$ cat config.mk
export PLATFORM = ihp-sg13g2
export DESIGN_NAME = bcd_timer_ctrl_flat
export DESIGN_NICKNAME = d
export VERILOG_FILES = /design/src/rtl/bcd_timer_ctrl_if.sv /design/src/rtl/bcd_timer_ctrl.sv /design/src/flat_wrapper.sv
export SDC_FILE = /design/constraint.sdc
export NUM_CORES = 1
export LEC_CHECK = 0
export BUFFER_PORTS_ARGS = -buffer_cell sg13g2_buf_2
export CORE_ASPECT_RATIO = 1.2
export CORE_MARGIN = 17
export CORE_UTILIZATION = 59
export DETAILED_ROUTE_END_ITERATION = 6
export PLACE_DENSITY = 0.82
export SYNTH_ARGS = -nofsm -noshare
export SYNTH_HDL_FRONTEND = slang
export SYNTH_SLANG_ARGS = --single-unit
export TNS_END_PERCENT = 10
$ cat constraint.sdc
create_clock -name clk -period 1.92 [get_ports clk]
set_input_delay 0.096 -clock clk [delete_from_list [all_inputs] [get_ports clk]]
set_output_delay 0.096 -clock clk [all_outputs]
set_load 0.005 [all_outputs]
$ cat src/rtl/bcd_timer_ctrl_if.sv
// bcd_timer_ctrl_if: command, target and status bundle for the BCD timer controller.
interface bcd_timer_ctrl_if;
  logic        start;
  logic        pause;
  logic        clr;
  logic        reload;
  logic [11:0] target;
  logic [11:0] q;
  logic        tick;
  logic        cout;
  logic        done;
  logic        busy;
  logic        err;
  modport master (output start, pause, clr, reload, target, input q, tick, cout, done, busy, err);
  modport slave (input start, pause, clr, reload, target, output q, tick, cout, done, busy, err);
endinterface

$ cat src/rtl/bcd_timer_ctrl.sv
// bcd_timer_ctrl: prescaled 3-digit BCD count sequencer with start/pause/clear, target compare and auto-reload.
module bcd_timer_ctrl #(
  parameter int DIV = 4
) (
  input logic             clk,
  input logic             rst,
  bcd_timer_ctrl_if.slave bus
);
  typedef enum logic [1:0] {IDLE, RUN, PAUSE, DONE} state_t;
  state_t      state_q, state_d;
  logic [11:0] q_q, q_d, tgt_q, tgt_d, inc;
  logic [15:0] pre_q, pre_d;
  logic        cout_q, cout_d, err_q, err_d;
  logic        tick, wrap, tgt_ok, o9, t9, h9;
  assign o9 = q_q[3:0] == 4'd9;
  assign t9 = q_q[7:4] == 4'd9;
  assign h9 = q_q[11:8] == 4'd9;
  assign wrap = o9 && t9 && h9;
  assign inc = {o9 && t9 ? (h9 ? 4'd0 : q_q[11:8] + 4'd1) : q_q[11:8],
                o9 ? (t9 ? 4'd0 : q_q[7:4] + 4'd1) : q_q[7:4],
                o9 ? 4'd0 : q_q[3:0] + 4'd1};
  assign tgt_ok = bus.target[11:8] <= 4'd9 && bus.target[7:4] <= 4'd9 && bus.target[3:0] <= 4'd9;
  assign tick = state_q == RUN && pre_q == 16'(DIV - 1);
  always_comb begin
    state_d = state_q;
    q_d = q_q;
    pre_d = pre_q;
    tgt_d = tgt_q;
    cout_d = 1'b0;
    err_d = 1'b0;
    if (bus.clr) begin
      state_d = IDLE;
      q_d = '0;
      pre_d = '0;
    end else begin
      case (state_q)
        IDLE: begin
          if (bus.start && tgt_ok) begin
            state_d = RUN;
            tgt_d = bus.target;
            pre_d = '0;
          end
          err_d = bus.start && !tgt_ok;
        end
        RUN: begin
          pre_d = tick ? 16'd0 : pre_q + 16'd1;
          q_d = tick ? inc : q_q;
          cout_d = tick && wrap;
          // a landing on the target outranks a simultaneous pause
          state_d = tick && inc == tgt_q ? DONE : bus.pause ? PAUSE : RUN;
        end
        PAUSE: state_d = bus.start && !bus.pause ? RUN : PAUSE;
        DONE: begin
          state_d = bus.reload ? RUN : IDLE;
          q_d = bus.reload ? 12'd0 : q_q;
          pre_d = '0;
        end
        default: state_d = IDLE;
      endcase
    end
  end
  always_ff @(posedge clk) begin
    if (rst) begin
      state_q <= IDLE;
      q_q <= '0;
      pre_q <= '0;
      tgt_q <= '0;
      cout_q <= 1'b0;
      err_q <= 1'b0;
    end else begin
      state_q <= state_d;
      q_q <= q_d;
      pre_q <= pre_d;
      tgt_q <= tgt_d;
      cout_q <= cout_d;
      err_q <= err_d;
    end
  end
  assign bus.q = q_q;
  assign bus.tick = tick;
  assign bus.cout = cout_q;
  assign bus.done = state_q == DONE;
  assign bus.busy = state_q == RUN || state_q == PAUSE;
  assign bus.err = err_q;
endmodule

$ cat src/flat_wrapper.sv
// flat-port wrapper written by rule: the top's interface ports become plain ports
module bcd_timer_ctrl_flat 
#(
  parameter int DIV = 4
)
  (clk, rst, bus_start, bus_pause, bus_clr, bus_reload, bus_target, bus_q, bus_tick, bus_cout, bus_done, bus_busy, bus_err);
  bcd_timer_ctrl_if bus_i ();
  input logic clk;
  input logic rst;
  input wire logic [$bits(bus_i.start)-1:0] bus_start;
  input wire logic [$bits(bus_i.pause)-1:0] bus_pause;
  input wire logic [$bits(bus_i.clr)-1:0] bus_clr;
  input wire logic [$bits(bus_i.reload)-1:0] bus_reload;
  input wire logic [$bits(bus_i.target)-1:0] bus_target;
  output wire logic [$bits(bus_i.q)-1:0] bus_q;
  output wire logic [$bits(bus_i.tick)-1:0] bus_tick;
  output wire logic [$bits(bus_i.cout)-1:0] bus_cout;
  output wire logic [$bits(bus_i.done)-1:0] bus_done;
  output wire logic [$bits(bus_i.busy)-1:0] bus_busy;
  output wire logic [$bits(bus_i.err)-1:0] bus_err;
  assign bus_i.start = bus_start;
  assign bus_i.pause = bus_pause;
  assign bus_i.clr = bus_clr;
  assign bus_i.reload = bus_reload;
  assign bus_i.target = bus_target;
  assign bus_q = bus_i.q;
  assign bus_tick = bus_i.tick;
  assign bus_cout = bus_i.cout;
  assign bus_done = bus_i.done;
  assign bus_busy = bus_i.busy;
  assign bus_err = bus_i.err;
  bcd_timer_ctrl #(.DIV(DIV)) u_core (.clk(clk), .rst(rst), .bus(bus_i));
endmodule
==> summary.md, run 1 <==
| Metric | Value |
|---|---|
| Final core utilization | 0.7034 |
| Synth-to-Final Area Change | 15.64% |
| Pre-CTS WS | 0.2828 ns |
| Clock Sink Count | 44 |
| Post-route clock period utilization | 0.8792 |
| Die width | 117.7 µm |
| Clock Latency Late Sink | 0.23 ns |
| Vert. Die Dim | 134.5 µm |
| Congestion Overflow GR | 0 |
| CTS tree | done |
| DRT iter0 DRCs | 202 |
| Net total in the final layout | 456 |
| Vias per std cell | 5.923 |
| Crit-path max FO | 8 |
| Vias in the first global route | 2,515 |
| Number of remaining DRC errors | 0 |
| Reg power frac | 0.730 |
| Resized cells post-CTS | 0 |
| Max Cap Viol | 0 |
| Synth warn | 1 |
| Yosys reg bits | 44 |
| Final weighted congestion in routability-driven placement | 0.4742 |
| Cts hold-fix bufs | 0 |
| Worst setup path startpoint | u_core.bus.q[3] |
| Metal3 wire length | 3.525 mm |
| WL/cell | 21.30 µm |
| Hold wc startpoint | rst |
| DRT Metal2 WL | 5.219 mm |
| Pwr dens | 298.2 nW/µm² |
| Max VDD drop | 7000 µV |
| Initial Utilization | 0.6083 |
| Post-DP HPWL | 7.451 mm |
| Postcts setup bufs | 0 |
| Final Skew | 0.008458 ns |
| Input/output buffers | 34 |
| Final WL | 9.374 mm |
| Clock transition at the registers of the reported paths | 0.05 ns |
| Max-slew headroom | 0.8684 |
| Pin count of the biggest net entering global routing | 9 |
| Routed vias | 2,606 |
| Clock power frac | 0.228 |
| Max Buffers Root-to-Sink | 2 |
| Pint | 1.449 mW |
| Initial antenna violation count | 0 |
| Static Leak | 168.5 nW |
| Core area | 8161 µm² |
| Switching Share | 0.1536 |
| Run status | completed |
| RSZ-0062 raised after global routing | false |
| Layout cell share with drive strength beyond 1 | 0.1091 |
| DRT Pass-1 Iters | 4 |
| Fin. Hold Viols | 0 |
| Ys flop type | dfrbpq_1 |
| Metal4 WL | 606 µm |
| Post-synthesis sequential area ratio | 0.4342 |
| Post-Synthesis Cells | 342 |
| Antenna Nets Post-Route | 0 |
| Clock root cell | buf_4 |
| Final setup margin | 0.2320 ns |
| Worst slew pin tran | 0.3300 ns |
| Final Setup Violations | 0 |
| IO Pins | 35 |
| Startpoint types | flop |
| RR Startpoint | u_core.bus.q[3] |
| Distinct cells, synth | 32 |
| Rows | 26 |
| Min Tclk post-route | 1.688 ns |
| Max Clock Freq | 592.4 MHz |
| Setup TNS | 0 ns |
| CP endpoint kind | flop |
| H-tree depth | 3 |
| Net Switching | 0.2630 mW |
| Logic pwr share | 0.042 |
| Well Taps | 0 |
| Crit path required time | 2.01 ns |
| Syn Area/Cell | 14.52 µm² |
| N_diodes | 0 |
| First-pass GRT wire length | 15.60 mm |
| CTS buffer count | 9 |
| Gr usage total | 0.08800 |
| Critical path type | reg -> reg |
| Slew Limit Fails | 0 |
| Die area | 15,830 µm² |
| Critical path arrival | 1.78 ns |
| Max-fanout violation count | 0 |
| Fill count | 420 |
| Worst min-delay path class | in -> reg |
| Post-Syn Area | 4964 µm² |
layer usage:
| layer | track usage | share of wire | vias to the layer above |
|---|---|---|---|
| Metal1 | - | - | 1368 |
| Metal2 | 0.2561 | 0.56 | 1136 |
| Metal3 | 0.1139 | 0.38 | 97 |
| Metal4 | 0.002142 | 0.065 | 5 |
| Metal5 | 0 | 0.0025 | - |
path summary, 6_finish.rpt:
| check | end | slack (ns) | cells after the start |
|---|---|---|---|
| hold / removal | u_core.tgt_q[10] | 0.03 | 2 |
| setup / recovery | u_core.state_q[0] | 0.23 | 7 |
| hold reg to reg | u_core.tgt_q[11] | 0.31 | 2 |
| setup reg to reg | u_core.state_q[0] | 0.23 | 7 |
sequential cells by signal (all words and copies together) (netlist names):
name,flops
u_core.pre_q,16
u_core.bus.q,12
u_core.tgt_q,12
u_core.state_q,2
u_core.bus.cout,1
u_core.bus.err,1
kinds of logic after synthesis:
family          Yosys count  share of synthesized area
other cells               1                   0.001462
flops                    44                     0.4342
compound gates           86                     0.1637
buf+inv                  28                    0.04679
simple gates            162                     0.2909
mux                       2                   0.007310
xor+xnor                 19                    0.05556
cell usage after synthesis, types with 3 or more instances:
| library cell | count | area share |
|---|---|---|
| dfrbpq_1 | 44 | 0.43 |
| nand2_1 | 40 | 0.058 |
| nor2_1 | 40 | 0.058 |
| a21oi_1 | 38 | 0.069 |
| o21ai_1 | 37 | 0.068 |
| nand3_1 | 15 | 0.027 |
| inv_1 | 14 | 0.015 |
| xor2_1 | 11 | 0.032 |
| nor2b_1 | 10 | 0.018 |
| buf_1 | 9 | 0.013 |
| nor3_1 | 9 | 0.016 |
| nand4_1 | 8 | 0.018 |
| xnor2_1 | 8 | 0.023 |
| a22oi_1 | 6 | 0.013 |
| nand2b_1 | 6 | 0.011 |
| nand3b_1 | 6 | 0.015 |
| nor4_1 | 6 | 0.013 |
| and2_1 | 4 | 0.0073 |
| and4_1 | 4 | 0.012 |
| or2_1 | 4 | 0.0073 |
| a21o_1 | 3 | 0.0077 |
| and3_1 | 3 | 0.0077 |
| buf_4 | 3 | 0.0088 |
power groups by stage:
stage	clock (mW)	combinational (mW)	sequential, mW
floorplan	0	0.0450	1.27
detailed placement	0	0.0704	1.27
CTS	0.405	0.0706	1.25
global route	0.444	0.0821	1.25
global placement	0	0.0699	1.27
finish	0.390	0.0724	1.25
cell usage in the layout (no fill, tap or decap), types with 6 or more instances in the layout:
cell type   n
a21oi_1    38
a22oi_1     6
buf_1      22
buf_2      34
buf_4       9
dfrbpq_1   44
inv_1      18
nand2_1    40
nand2b_1    6
nand3_1    15
nand3b_1    6
nand4_1     8
nor2_1     40
nor2b_1    10
nor3_1      9
nor4_1      6
o21ai_1    37
tiehi      44
xnor2_1     8
xor2_1     11
worst max-delay path: stages, from the launching register on:
cell      delay [ns]
dfrbpq_1        0.26
nand3b_1        0.23
nor4_2          0.24
buf_1           0.17
nand2_1         0.07
a221oi_1        0.17
nand4_1         0.22
a221oi_1        0.17
cell type report:
type | count | area [µm²] | area share
clock inverter | 4 | 21.77 | 0.003793
clock buffer | 9 | 130.6 | 0.02276
tie | 44 | 319.3 | 0.05563
timing repair buffer | 56 | 468.1 | 0.08154
multi-input combinational | 269 | 2569 | 0.4475
inverter | 14 | 76.20 | 0.01327
sequential | 44 | 2156 | 0.3755
metrics by stage:
step	power (mW)	instances	hold WS [ns]	cell area, µm²
after floorplan	1.310	385	0.1487	5276
after global placement	1.336	427	0.2662	5588
after detailed placement	1.337	427	0.2670	5588
after CTS	1.725	440	0.01694	5741
after global routing	1.774	440	0.002050	5741
final	1.712	440	0.03035	5741
Note: power is estimated with default switching activity, not from simulation.
==> run 2: changes to the inputs <==
--- a/config.mk
+++ b/config.mk
@@ -10,7 +10,7 @@
 export CORE_MARGIN = 17
 export CORE_UTILIZATION = 59
 export DETAILED_ROUTE_END_ITERATION = 6
-export PLACE_DENSITY = 0.82
+export PLACE_DENSITY_LB_ADDON = 0.3
 export SYNTH_ARGS = -nofsm -noshare
 export SYNTH_HDL_FRONTEND = slang
 export SYNTH_SLANG_ARGS = --single-unit
==> summary.md, run 2 (synthesized netlist as in run 1, its figures left out) <==
| Metric | Value |
|---|---|
| R2r worst-path depth | 7 |
| CTS buffer count | 9 |
| Postcts setup bufs | 0 |
| Max Buffers Root-to-Sink | 2 |
| Critical path arrival | 1.74 ns |
| Largest register by flop count | u_core.pre_q |
| Crit path required time | 2.01 ns |
| IO Pins | 35 |
| Critical path cell sequence | nand2b_1 -> nor4_2 -> mux2_1 -> nor4_1 -> a21o_1 -> nand4_1 -> a221oi_1 |
| Most frequent cells in the layout | 44 x dfrbpq_1, 44 x tiehi, 40 x nor2_1, 40 x nand2_1, 38 x a21oi_1 |
| Max incr delay on CP | 0.26 ns |
| Worst min-delay path class | in -> reg |
| Die area | 15,830 µm² |
| Max Cap Viol | 0 |
| Clock transition at the registers of the reported paths | 0.05 ns |
| Post-DP HPWL | 7.410 mm |
| WP buf/inv | 0 |
| N_diodes | 0 |
| Setup TNS | 0 ns |
| Min Tclk post-route | 1.647 ns |
| Max-slew headroom | 0.8717 |
| Input/output buffers | 34 |
| H-tree depth | 3 |
| Synth-to-Final Area Change | 15.50% |
| RR Startpoint | u_core.bus.q[1] |
| Metal3 Usage GRT | 0.1069 |
| Metal4 GRT Util | 0.004896 |
| Worst setup path startpoint | u_core.bus.q[1] |
| Vert. Die Dim | 134.5 µm |
| Antenna Nets Post-Route | 0 |
| Post-route clock period utilization | 0.8579 |
| First-pass GRT wire length | 15.30 mm |
| Final weighted congestion in routability-driven placement | 0.4812 |
| Worst Setup EP | u_core.state_q[0] |
| Final Setup Violations | 0 |
| Gr usage total | 0.08644 |
| RSZ-0062 raised after global routing | false |
| Die width | 117.7 µm |
| Pwr dens | 299.0 nW/µm² |
| Crit path depth | 7 |
| Net total in the final layout | 455 |
| WL/cell | 21.31 µm |
| CP max-delay cell | nor4_2 |
| Run status | completed |
| Rows | 26 |
| Well Taps | 0 |
| CP endpoint kind | flop |
| Vias in the first global route | 2,495 |
| Worst r2r dst | u_core.state_q[0] |
| Static Leak | 170.8 nW |
| Pin count of the biggest net entering global routing | 9 |
| Final WL | 9.356 mm |
| Routed vias | 2,580 |
| Slew Limit Fails | 0 |
| Vias per std cell | 5.877 |
| Cts hold-fix bufs | 0 |
| Clock root cell | buf_4 |
| Worst slew pin tran | 0.3216 ns |
| CP delay by family, top | simple AND/OR/NAND/NOR gates |
| Fin. Hold Viols | 0 |
| Max Clock Freq | 607.1 MHz |
| Congestion Overflow GR | 0 |
| Final Skew | 0.006403 ns |
| Initial antenna violation count | 0 |
| Number of remaining DRC errors | 0 |
| Max-fanout violation count | 0 |
| Layout cell share with drive strength beyond 1 | 0.1093 |
| Clock Sink Count | 44 |
| Clock Latency Late Sink | 0.23 ns |
| CTS tree | done |
| Metal2 usage | 0.2555 |
| DRT Pass-1 Iters | 4 |
| DRT iter0 DRCs | 222 |
| Max reg flops | 16 |
| Worst R2R Setup Slack | 0.27 ns |
| Core area | 8161 µm² |
| Gr busiest metal | Metal2 |
| Final Total Pwr | 1.715 mW |
| Max VDD drop | 2007 µV |
| Startpoint types | flop |
| Crit-path max FO | 8 |
| Critical path type | reg -> reg |
| Initial Utilization | 0.6083 |
| Resized cells post-CTS | 0 |
## run 2: changes by cell type in the layout (fill, tap and decap cells not counted)
| cell | previous run | this run |
|---|---|---|
| buf_1 | 22 | 21 |
## run 2: worst min-delay path by stage
stage | from | endpoint | depth (start not counted)
floorplan | rst | u_core.tgt_q[0] | 1
global placement | rst | u_core.tgt_q[10] | 2
detailed placement | rst | u_core.tgt_q[11] | 2
CTS | rst | u_core.tgt_q[11] | 2
global route | rst | u_core.tgt_q[11] | 2
finish | rst | u_core.tgt_q[11] | 2
## run 2: routing by layer
| metal | wire [µm] | part of all wire |
|---|---|---|
| Metal2 | 5313 | 0.57 |
| Metal3 | 3335 | 0.36 |
| Metal4 | 700 | 0.075 |
| Metal5 | 7 | 0.00075 |
## run 2: stage by stage
step | hold slack, ns | cells | instance area (µm²) | setup slack [ns] | utilization
2_1_floorplan | 0.1487 | 385 | 5276 | 0.4147 | -
5_1_grt | 0.002605 | 439 | 5734 | 0.08739 | 0.7025
3_3_place_gp | 0.2661 | 426 | 5581 | 0.3810 | 0.6839
3_5_place_dp | 0.2651 | 426 | 5581 | 0.3010 | 0.6839
6_report | 0.02740 | 439 | 5734 | 0.2728 | 0.7025
4_1_cts | 0.01558 | 439 | 5734 | 0.2853 | 0.7025
## run 2: area by class of cell
type                       count  area (µm²)
sequential                    44        2156
fill                         421        2428
tie                           44       319.3
clock inverter                 4       21.77
inverter                      14       76.20
clock buffer                   9       130.6
timing repair buffer          55       460.9
multi-input combinational    269        2569
## run 2: power breakdown
part	internal, mW	switching (mW)	total (mW)
combinational	0.0252	0.0486	0.0739
clock	0.179	0.212	0.391
sequential	1.24	0.00482	1.25
total	1.45	0.266	1.71
==> run 3: changes to the inputs <==
==> constraint.sdc (replaced) <==
create_clock -name clk -period 1.92 [get_ports clk]
set_input_delay 0.576 -clock clk [delete_from_list [all_inputs] [get_ports clk]]
set_output_delay 0.576 -clock clk [all_outputs]
set_load 0.005 [all_outputs]
==> summary.md, run 3 (synthesized netlist as in run 1, its figures left out) <==
| Metric | Value |
|---|---|
| Critical path cell sequence | nor2b_2 -> nand3_1 -> nor3_2 -> buf_2 |
| Pin count of the biggest net entering global routing | 9 |
| Critical path arrival | 1.15 ns |
| Worst Hold End | u_core.tgt_q[11] |
| DRT iter0 DRCs | 205 |
| Crit-path max FO | 5 |
| Max incr delay on CP | 0.23 ns |
| WL/cell | 21.17 µm |
| Metal4 WL | 566 µm |
| Worst slew pin tran | 0.2791 ns |
| Clock Sink Count | 44 |
| Run status | completed |
| Vias in the first global route | 2,491 |
| WP buf/inv | 1 |
| DRT Metal2 WL | 5.482 mm |
| Congestion Overflow GR | 0 |
| RSZ-0062 raised after global routing | false |
| Critical path type | reg -> out |
| N_diodes | 0 |
| Worst setup path startpoint | u_core.state_q[0] |
| Post-DP HPWL | 7.627 mm |
| Setup TNS | 0 ns |
| Metal3 wire length | 3.476 mm |
| Pre-CTS WS | 0.07585 ns |
| H-tree depth | 3 |
| Max Buffers Root-to-Sink | 2 |
| Input/output buffers | 34 |
| FF/Latch Area | 2156 µm² |
| Worst r2r dst | u_core.state_q[0] |
| Max Cap Viol | 0 |
| Gr usage total | 0.08611 |
| Synth-to-Final Area Change | 17.29% |
| Final weighted congestion in routability-driven placement | 0.4769 |
| Number of remaining DRC errors | 0 |
| Core area | 8161 µm² |
| Clock transition at the registers of the reported paths | 0.05 ns |
| CP delay by family, top | simple AND/OR/NAND/NOR gates |
| Die width | 117.7 µm |
| Final Total Pwr | 1.718 mW |
| Fill count | 421 |
| Slew Limit Fails | 0 |
| Pwr dens | 295.1 nW/µm² |
| Worst R2R Setup Slack | 0.24 ns |
| Min Tclk post-route | 1.728 ns |
| Initial Utilization | 0.6083 |
| Crit path required time | 1.34 ns |
| Max-fanout violation count | 0 |
| CTS tree | done |
| Antenna Nets Post-Route | 0 |
| Largest register by flop count | u_core.pre_q |
| Final Skew | 0.006537 ns |
| Initial antenna violation count | 0 |
| Vert. Die Dim | 134.5 µm |
| CTS buffer count | 9 |
| Well Taps | 0 |
| Cts hold-fix bufs | 0 |
| Static Leak | 166.4 nW |
| Vias per std cell | 5.940 |
| Net total in the final layout | 466 |
| Final Setup Violations | 0 |
| Die area | 15,830 µm² |
| CP max-delay cell | dfrbpq_1 |
| Max-slew headroom | 0.8887 |
| Layout cell share with drive strength beyond 1 | 0.1111 |
| Post-route clock period utilization | 0.9000 |
| CP endpoint kind | output port |
| Multi-input logic area | 2569 µm² |
| Worst min-delay path class | reg -> reg |
| R2r worst-path depth | 7 |
| Max reg flops | 16 |
| Final WL | 9.527 mm |
| Clock Latency Late Sink | 0.23 ns |
| Max VDD drop | 2711 µV |
| Hold wc startpoint | u_core.tgt_q[11] |
| Rows | 26 |
| Routed vias | 2,673 |
| Fin. Hold Viols | 0 |
| First-pass GRT wire length | 15.32 mm |
| RR Startpoint | u_core.bus.q[4] |
| Final setup margin | 0.1920 ns |
| Startpoint types | flop |
| IO Pins | 35 |
| Hold Path Depth | 2 |
| Max Clock Freq | 578.7 MHz |
| DRT Pass-1 Iters | 4 |
| Most frequent cells in the layout | 44 x dfrbpq_1, 44 x tiehi, 40 x nor2_1, 40 x nand2_1, 38 x a21oi_1 |
| Clock root cell | buf_4 |
## run 3: changes by cell type in the layout (fill, tap and decap cells not counted), sizes merged
| cell | change |
|---|---|
| buf | +11 |
## run 3: worst max path at each step
stage,to,slack [ns],cells past startpoint
6_report,bus_tick,0.19,4
5_1_grt,bus_tick,0.09,4
4_1_cts,bus_tick,0.05,4
3_5_place_dp,u_core.pre_q[9],0.08,8
3_3_place_gp,u_core.pre_q[9],0.11,8
2_1_floorplan,u_core.pre_q[13],0.26,7
## run 3: repair_timing
item / in CTS / in global routing
endpoints found under the setup margin: 0 / 1
setup buffers: 0 / 2
endpoints found under the hold margin: 0 / 0
gates resized for setup: 0 / 0
## run 3: metal layers
metal | vias to the layer above | track usage | part of all wire
Metal1 | 1395 | - | -
Metal2 | 1188 | 0.2555 | 0.58
Metal3 | 88 | 0.1029 | 0.36
Metal4 | 2 | 0.008874 | 0.059
Metal5 | - | 0 | 0.00010
## run 3: tightest hold or removal path, stage by stage (launching register included)
cell and delay (ns):
dfrbpq_1 0.19, nand2_1 0.04, a21oi_1 0.05
## run 3: report_power, final
part	switching, mW	internal (mW)	total (mW)
Combinational	0.0491	0.0270	0.0761
Clock	0.213	0.179	0.392
Sequential	0.00485	1.24	1.25
## run 3: cell type report
type                       count  area share
multi-input combinational    269      0.4413
sequential                    44      0.3702
timing repair buffer          66     0.09442
tie                           44     0.05485
clock buffer                   9     0.02244
inverter                      14     0.01309
clock inverter                 4    0.003739
## run 3: stage by stage
stage,instance area (µm²),std cells,utilization,hold slack (ns)
finish,5822,450,0.7134,0.3074
global placement,5655,435,0.6930,0.2906
detailed placement,5655,435,0.6930,0.2975
floorplan,5276,385,-,0.2776
global route,5822,450,0.7134,0.3298
CTS,5808,448,0.7117,0.3104
